## src/rtl/otter_csr_unit.sv

```systemverilog
// -----------------------------------------------------------------------------
// otter_csr_unit
// Machine-mode CSR file and trap sequencer for the pipelined Otter, located in
// the execute stage. Executes Zicsr read-modify-write operations, returns the
// old CSR value for register write-back, takes external interrupts and mret
// returns, and hands fetch a redirect target plus flush request.
//
// Ports:
//   CLK, RST_N          clock, asynchronous active-low reset
//   ex_valid            execute-stage instruction is real (not bubble/squashed)
//   csr_en, mret        decoder strobes
//   funct3, csr_addr    CSR operation select and address (instr[31:20])
//   rs1_data, zimm      register / immediate source operands
//   ex_pc               PC of the execute-stage instruction
//   intr                asynchronous level-sensitive external interrupt
//   csr_rdata           old value of the addressed CSR (combinational)
//   redirect            flush pipeline and fetch from redirect_pc
//   redirect_pc         redirect target
//   int_taken           current redirect is an interrupt entry
// -----------------------------------------------------------------------------
module otter_csr_unit #(
    parameter int          FLUSH_CYCLES = 2,
    parameter logic [31:0] MTVEC_RESET  = 32'h0000_0000
) (
    input  logic        CLK,
    input  logic        RST_N,
    input  logic        ex_valid,
    input  logic        csr_en,
    input  logic        mret,
    input  logic [2:0]  funct3,
    input  logic [11:0] csr_addr,
    input  logic [31:0] rs1_data,
    input  logic [4:0]  zimm,
    input  logic [31:0] ex_pc,
    input  logic        intr,
    output logic [31:0] csr_rdata,
    output logic        redirect,
    output logic [31:0] redirect_pc,
    output logic        int_taken
);
    // A zero-cycle flush still needs a legal (unused) counter width.
    localparam int CW = (FLUSH_CYCLES > 0) ? $clog2(FLUSH_CYCLES + 1) : 1;
    localparam logic [CW-1:0] CNT_LOAD = (FLUSH_CYCLES > 0) ? CW'(FLUSH_CYCLES - 1) : '0;

    localparam logic [11:0] A_MSTATUS  = 12'h300;
    localparam logic [11:0] A_MIE      = 12'h304;
    localparam logic [11:0] A_MTVEC    = 12'h305;
    localparam logic [11:0] A_MSCRATCH = 12'h340;
    localparam logic [11:0] A_MEPC     = 12'h341;
    localparam logic [11:0] A_MCAUSE   = 12'h342;
    localparam logic [11:0] A_MIP      = 12'h344;

    typedef enum logic {RUN = 1'b0, FLUSH = 1'b1} state_t;

    state_t        state_q, state_d;
    logic [CW-1:0] cnt_q, cnt_d;
    logic          sync1_q, meip_q;
    logic          mie_q, mie_d;       // mstatus.MIE
    logic          mpie_q, mpie_d;     // mstatus.MPIE
    logic          meie_q, meie_d;     // mie.MEIE
    logic [31:0]   mtvec_q, mtvec_d;
    logic [31:0]   mscratch_q, mscratch_d;
    logic [31:0]   mepc_q, mepc_d;
    logic [31:0]   mcause_q, mcause_d;

    logic          run;
    logic          int_take;
    logic          mret_take;
    logic [31:0]   src;
    logic [31:0]   wdata;
    logic          wr_req;
    logic          csr_we;

    // Old-value read mux.
    always_comb begin
        csr_rdata = 32'h0;
        case (csr_addr)
            A_MSTATUS:  csr_rdata = {24'h0, mpie_q, 3'b000, mie_q, 3'b000};
            A_MIE:      csr_rdata = {20'h0, meie_q, 11'h0};
            A_MTVEC:    csr_rdata = mtvec_q;
            A_MSCRATCH: csr_rdata = mscratch_q;
            A_MEPC:     csr_rdata = mepc_q;
            A_MCAUSE:   csr_rdata = mcause_q;
            A_MIP:      csr_rdata = {20'h0, meip_q, 11'h0};
            default:    csr_rdata = 32'h0;
        endcase
    end

    // Operation decode. RS/RC with a zero source must not write at all.
    always_comb begin
        src    = funct3[2] ? {27'h0, zimm} : rs1_data;
        wdata  = 32'h0;
        wr_req = 1'b0;
        case (funct3[1:0])
            2'b01: begin wdata = src;               wr_req = 1'b1;          end
            2'b10: begin wdata = csr_rdata | src;   wr_req = (src != 32'h0); end
            2'b11: begin wdata = csr_rdata & ~src;  wr_req = (src != 32'h0); end
            default: begin wdata = 32'h0;           wr_req = 1'b0;          end
        endcase
    end

    // Trap arbitration: interrupt > mret > CSR write.
    assign run         = (state_q == RUN);
    assign int_take    = run && ex_valid && mie_q && meie_q && meip_q;
    assign mret_take   = run && ex_valid && mret && !int_take;
    assign csr_we      = run && ex_valid && csr_en && !int_take && !mret_take && wr_req;
    assign redirect    = int_take || mret_take;
    assign int_taken   = int_take;
    assign redirect_pc = int_take ? mtvec_q : mepc_q;

    // Next-state for FSM and CSR file.
    always_comb begin
        state_d    = state_q;
        cnt_d      = cnt_q;
        mie_d      = mie_q;
        mpie_d     = mpie_q;
        meie_d     = meie_q;
        mtvec_d    = mtvec_q;
        mscratch_d = mscratch_q;
        mepc_d     = mepc_q;
        mcause_d   = mcause_q;

        if (csr_we) begin
            case (csr_addr)
                A_MSTATUS:  begin mie_d = wdata[3]; mpie_d = wdata[7]; end
                A_MIE:      meie_d     = wdata[11];
                A_MTVEC:    mtvec_d    = {wdata[31:2], 2'b00};
                A_MSCRATCH: mscratch_d = wdata;
                A_MEPC:     mepc_d     = {wdata[31:2], 2'b00};
                A_MCAUSE:   mcause_d   = wdata;
                default:    ;
            endcase
        end

        if (int_take) begin
            mepc_d   = {ex_pc[31:2], 2'b00};
            mcause_d = 32'h8000_000B;
            mpie_d   = mie_q;
            mie_d    = 1'b0;
        end else if (mret_take) begin
            mie_d  = mpie_q;
            mpie_d = 1'b1;
        end

        case (state_q)
            RUN: begin
                if (redirect && (FLUSH_CYCLES > 0)) begin
                    state_d = FLUSH;
                    cnt_d   = CNT_LOAD;
                end
            end
            FLUSH: begin
                // Counter was loaded with FLUSH_CYCLES-1, so leaving at zero
                // yields exactly FLUSH_CYCLES cycles here.
                if (cnt_q == '0) begin
                    state_d = RUN;
                end else begin
                    cnt_d = cnt_q - 1'b1;
                end
            end
            default: state_d = RUN;
        endcase
    end

    always_ff @(posedge CLK or negedge RST_N) begin
        if (!RST_N) begin
            state_q    <= RUN;
            cnt_q      <= '0;
            sync1_q    <= 1'b0;
            meip_q     <= 1'b0;
            mie_q      <= 1'b0;
            mpie_q     <= 1'b0;
            meie_q     <= 1'b0;
            mtvec_q    <= {MTVEC_RESET[31:2], 2'b00};
            mscratch_q <= 32'h0;
            mepc_q     <= 32'h0;
            mcause_q   <= 32'h0;
        end else begin
            state_q    <= state_d;
            cnt_q      <= cnt_d;
            sync1_q    <= intr;
            meip_q     <= sync1_q;
            mie_q      <= mie_d;
            mpie_q     <= mpie_d;
            meie_q     <= meie_d;
            mtvec_q    <= mtvec_d;
            mscratch_q <= mscratch_d;
            mepc_q     <= mepc_d;
            mcause_q   <= mcause_d;
        end
    end

endmodule

```

## config.mk

```make
export PLATFORM = asap7
export DESIGN_NAME = otter_csr_unit
export DESIGN_NICKNAME = d
export VERILOG_FILES = /design/src/rtl/otter_csr_unit.sv
export SDC_FILE = /design/constraint.sdc
export NUM_CORES = 1
export LEC_CHECK = 0
export ABC_AREA = 1
export BUFFER_PORTS_ARGS = -buffer_cell BUFx4_ASAP7_75t_R
export CORE_ASPECT_RATIO = 0.6
export CORE_MARGIN = 1
export CORE_UTILIZATION = 55
export CORNER = TC
export CTS_CLUSTER_SIZE = 14
export DETAILED_ROUTE_END_ITERATION = 10
export GPL_TIMING_DRIVEN = 0
export PLACE_DENSITY = 0.84
export SYNTH_ARGS = -nofsm -noshare
export SYNTH_HDL_FRONTEND = slang
export SYNTH_SLANG_ARGS = --single-unit
```

## constraint.sdc

```tcl
# times in ps, capacitances in fF
create_clock -name CLK -period 391 [get_ports CLK]
set_input_delay 39.1 -clock CLK [delete_from_list [all_inputs] [get_ports CLK]]
set_output_delay 39.1 -clock CLK [all_outputs]
set_load 2 [all_outputs]
```

Word level (Yosys, flattened, before mapping):

Cells that the tools add are included.

* multipliers: 0
* equality and inequality tests: 12
* bitwise operators: 4
* divide/modulo/power cells: 0
* $add $sub $neg: 1
* reduce and logical (&&, ||, !) cells: 28
* shift-type cells: 0
* $lt $le $gt $ge: 0
* muxes and demuxes: 25

Operators by type and width (count)
* 32-bit two-way mux: 8
* 32-bit one-hot mux with 7 select lines: 1
* 32-bit one-hot mux with 3 select lines: 1
* 12-bit by 10-bit equality test with 1-bit output, second input constant: 7
* 32-bit bitwise AND: 1
* 32-bit inverter: 1
* 32-bit OR: 1
* 32-bit nonzero test: 1
* 2-bit AND reduction: 7
* 1-bit logical AND: 10
* 1-bit two-way mux: 10
* 2-bit nonzero test: 3
* 3-bit nonzero test: 2
* 2-bit equality test, second input constant: 2
* 2-bit two-way mux: 2
* 2-bit inequality test, second input constant: 2
* 1-bit one-hot mux with 2 select lines: 2
* 2-bit one-hot mux with 2 select lines: 1
* 2-bit by 1-bit equality test with 1-bit output, second input constant: 1
* 1-bit zero test: 2
* 2-bit zero test: 1
* 2-bit OR reduction: 1
* 2-bit by 1-bit subtractor with 2-bit output, second input constant: 1
* 1-bit logical OR: 1
* 1-bit inverter: 1

* bits in writable memories: 0
* word-level logic and storage cells: 81
* flip-flop bits (word level): 134
* latch bits: 0
* memories: 0
* ROM bits: 0
* output and inout port bits: 66
* input port bits: 90

Logic depth before layout (Yosys ltp):

* word-level depth: 13
* depth in mapped cells: 14
* depth with buffers taken out: 12

Least setup slack after synthesis:

Ideal clock, no wire load.

* path type: reg-to-reg
* start point: register meie_q
* end point: register mcause_q[10]
* period minus slack after synthesis: 352.8 ps
* stages on the path, launching flop included: 11
* arrival: 324.8 ps
* data required time: 363.0 ps
* setup slack: 38.2 ps
* cells stage by stage: DFFASRHQNx1 > OR3x1 > NOR2x2 > NOR2x1 > INVx2 > OR3x1 > AOI21x1 > AOI21x1 > INVx3 > BUFx3 > OAI21x1

* word-level cells in the longest chain between the ends: 9
* elaborated cells on any way between the ends: 12
* those cells by class: 1 x mux; 11 x reduce/logical

Ends and longest elaborated chain
* start: declaration: RTL line 60 `logic meie_q, meie_d;`
* start signal: assignment: RTL line 185 `meie_q <= meie_d;`
* 1-bit logical AND * (2 in a row): RTL line 104 `assign int_take = run && ex_valid && mie_q && meie_q && meip_q;`
* 1-bit zero test: RTL line 105, 106
* 1-bit logical AND: RTL line 105 `assign mret_take = run && ex_valid && mret && !int_take;`
* 1-bit zero test: RTL line 106 `assign csr_we = run && ex_valid && csr_en && !int_take && !mret_take && wr_req;`
* 1-bit logical AND (2 in a row): RTL line 106
* 2-bit nonzero test (no source line)
* 2-bit AND reduction (no source line)
* end signal: assignment: RTL line 189 `mcause_q <= mcause_d;`
* end: declaration: RTL line 64 `logic [31:0] mcause_q, mcause_d;`

Every way passes the cells marked *; elsewhere a longest branch is shown, timed or not.
A chain may end at the register's enable or synchronous reset.

Final worst setup path:

* start point: register meie_q
* end point: output port redirect_pc[25]

* word-level cells in the longest chain between the ends: 3

Ends and longest elaborated chain
* 1-bit logical AND (2 in a row): RTL line 104
* 32-bit two-way mux: RTL line 109 `assign redirect_pc = int_take ? mtvec_q : mepc_q;`
* end: declaration: RTL line 38 `output logic [31:0] redirect_pc,`

No other way between the ends.

==> summary.txt <==
Power
  • P_leak: 154.4 nW
  • Peak supply drop: 0.004318 V
  • Total power: 1.573 mW
  • Pwr Density: 9096 nW/um^2

Worst setup path
  • Crit path to: redirect_pc[25]
  • Kind of end point of the critical path: output pin
  • Slowest cell on crit path: DFFASRHQNx1
  • Worst-path cell chain: OR3x1, NOR2x2, BUFx6f, BUFx6f, NAND2x1, OA21x2, BUFx4
  • Crit path largest cell delay: 65 ps
  • FF-to-FF End: mepc_q[19]
  • R2r setup slk: 10 ps
  • Critical setup path kind: flip-flop to output pin
  • Worst endpoint required time: 352 ps
  • Worst r2r src: meie_q
  • Crit Path Max Fanout: 10
  • CP dominant cell by count: BUFx6f
  • Crit path launch type: flip-flop
  • Critical Path AT: 343 ps
  • CP startpoint: meie_q
  • R2R depth: 12

Drt
  • Wire per inst: 2.467 um
  • Drt total wl: 3.725 mm
  • Vias/cell: 7.419
  • Iter 0 DRT Violations: 226
  • Wl on M2: 1.296 mm
  • Pre-antenna DRT Iters: 4
  • Post-DRT Antenna Nets: 0
  • Vias: 11,200
  • WL M3: 1.671 mm
  • WL M4: 652 um
  • DR DRC count: 0

Die
  • Starting Density: 0.5574
  • # rows: 45
  • Core Box Area: 248.0 sq um
  • Die width: 22.47 um
  • Total die area: 320.8 sq um
  • # IOs: 156
  • Die Y: 14.28 um

STA
  • Fin crit share: 0.9771
  • Setup violators final: 0
  • Max Clk Rate: 2618 MHz
  • Period minus WS final: 382.0 ps
  • Slew margin rel.: 0.4935
  • Final hold vios: 0
  • Post-route setup TNS: 0 ps
  • Worst-Margin Slew: 162.1 ps
  • Slack of the critical path: 8.962 ps
  • Slew Limit Fails: 0
  • Unrepaired setup endpoints after global routing: true
  • Clock Skews: 5.517 ps

Min path
  • Min-delay worst type: primary input to flip-flop

Final layout
  • FILL cells: 1,257
  • Area of the multi-input gates: 77.10 sq um
  • Antenna cells: 0
  • Final core utilization: 0.6975
  • FF/Latch Area: 50.04 sq um
  • Design area: 173.0 sq um
  • Final nets: 1,497
  • Share of cells above drive strength 1: 0.2873
  • Area Overhead vs Synth: 25.12%

CTS
  • Clock Latency Late Sink: 86 ps
  • Clock-pin slew on the worst setup and hold paths: 16 ps
  • Cts bufs inserted: 17
  • Clk buf depth: 2
  • CTS Sinks: 132
  • H-tree depth: 4
  • Clk Tree Root Cell: BUFx4
  • CTS tree: built

Yosys
  • Top post-synthesis cells by count: 158 x NAND2x1, 132 x DFFASRHQNx1, 125 x INVx1, 123 x AOI21x1, 118 x NOR2x1
  • Avg Cell Area, Syn: 0.1304 sq um
  • Flops & latches, synth: 132
  • Asr flop ratio synth: 1.000
  • Top-area cell type share of the netlist area: 0.3619
  • Main synth FF type: DFFASRHQNx1
  • Register area share after synthesis: 0.3619
  • Top cells by area, synth: DFFASRHQNx1 36%, AOI21x1 10%, NAND2x1 10%
  • Yosys cell types: 31
  • Ys Warns: 1
  • Leading cell type by number of instances after synthesis: NAND2x1
  • Synthesized cell area: 138.2 sq um
  • Syn Inst Count: 1,060
  • Synth area leader: DFFASRHQNx1

Run status
  • Status: finished clean

Global route
  • All-Layer GR Usage: 0.1406
  • Largest net degree at the start of global routing: 133
  • Vias in the first global route: 10,010
  • Gr ovfl total: 0
  • First-pass GRT wire length: 5.599 mm

Placement
  • I/O Buffers: 150
  • Gpl congestion: 0.6109
  • Pre-CTS worst setup slack: -19.86 ps
  • Placed inst area: 162.0 sq um
  • Final HPWL DP: 2.790 mm

Flow run
  • Max-Cap Viols: 0
cell type report:
type,instances,area share
clock inverters,4,0.001939
plain buffers,61,0.03608
tie cells,134,0.03388
multi-input cells,734,0.4457
clock buffers,28,0.03026
well taps,90,0.01517
inverters,129,0.03338
flip-flops and latches,132,0.2893
repair buffers,198,0.1143
layout by cell type (no fill, tap or decap), types with 34 or more instances in the layout:
cell type	n
DFFASRHQNx1	132
OAI21x1	87
BUFx4	150
AOI21x1	123
AND2x2	45
NOR2x1	115
TIEHIx1	132
OAI22x1	56
INVx1	124
NAND2x1	158
AO21x1	34
BUFx2	63
sequential cells by signal, indices dropped and copies added (netlist names), 2 cells and up:
| name | cells |
|---|---|
| mepc_q | 30 |
| mscratch_q | 32 |
| cnt_q | 2 |
| mcause_q | 32 |
| mtvec_q | 30 |
worst min path at each step:
stage	from	slack [ps]	depth (start not counted)	endpoint
global placement	sync1_q	47	1	meip_q
detailed placement	sync1_q	48	1	meip_q
floorplan	RST_N	18	0	cnt_q[0]
finish	rs1_data[31]	5	4	mtvec_q[31]
global route	rs1_data[31]	4	4	mscratch_q[31]
CTS	ex_pc[27]	0.6	4	mepc_q[27]
logic make-up after synthesis:
kind of cell | synth area share
flops | 0.3619
xor+xnor | 0.001160
compound gates | 0.2786
other cells | 0.0006328
simple gates | 0.2765
buf+inv | 0.08110
routing by layer:
metal  up-vias  share of wire  GRT usage
M1        3991              -          -
M4         134           0.18    0.05332
M6           0         0.0013          0
M5           4          0.026    0.02761
M2        6008           0.35     0.3589
M3        1066           0.45     0.2531
M7           -              0          0
power breakdown:
group / switching (mW) / total, mW / leakage, nW / internal (mW)
clock network: 0.165 / 0.440 / 8.04 / 0.275
registers: 0.0813 / 0.557 / 24.0 / 0.476
logic: 0.295 / 0.576 / 122 / 0.281
total: 0.541 / 1.57 / 154 / 1.03
stage by stage:
step                hold WS, ps  cells
finish                    5.021   1510
global route              3.746   1510
CTS                      0.6207   1497
detailed placement        47.76   1432
global placement          46.86   1432
floorplan                 17.94   1192
critical path, delay by kind of cell (launching register included):
kind	cells	cell delay [ps]
buffers and inverters	3	85
and+or+nand+nor	3	82
DFF	1	65
AOI/OAI and AO/OA	1	19
what timing repair did:
| action | 4_1_cts | 5_1_grt |
|---|---|---|
| pin swaps | 3 | 4 |
| hold buffers | 30 | 5 |
| setup endpoints to repair | 117 | 157 |
| gates cloned | 0 | 3 |
| resized for setup | 21 | 21 |
| setup buffers | 4 | 4 |
| endpoints found under the hold margin | 28 | 33 |
No activity file was read; power rests on OpenSTA's default activity.
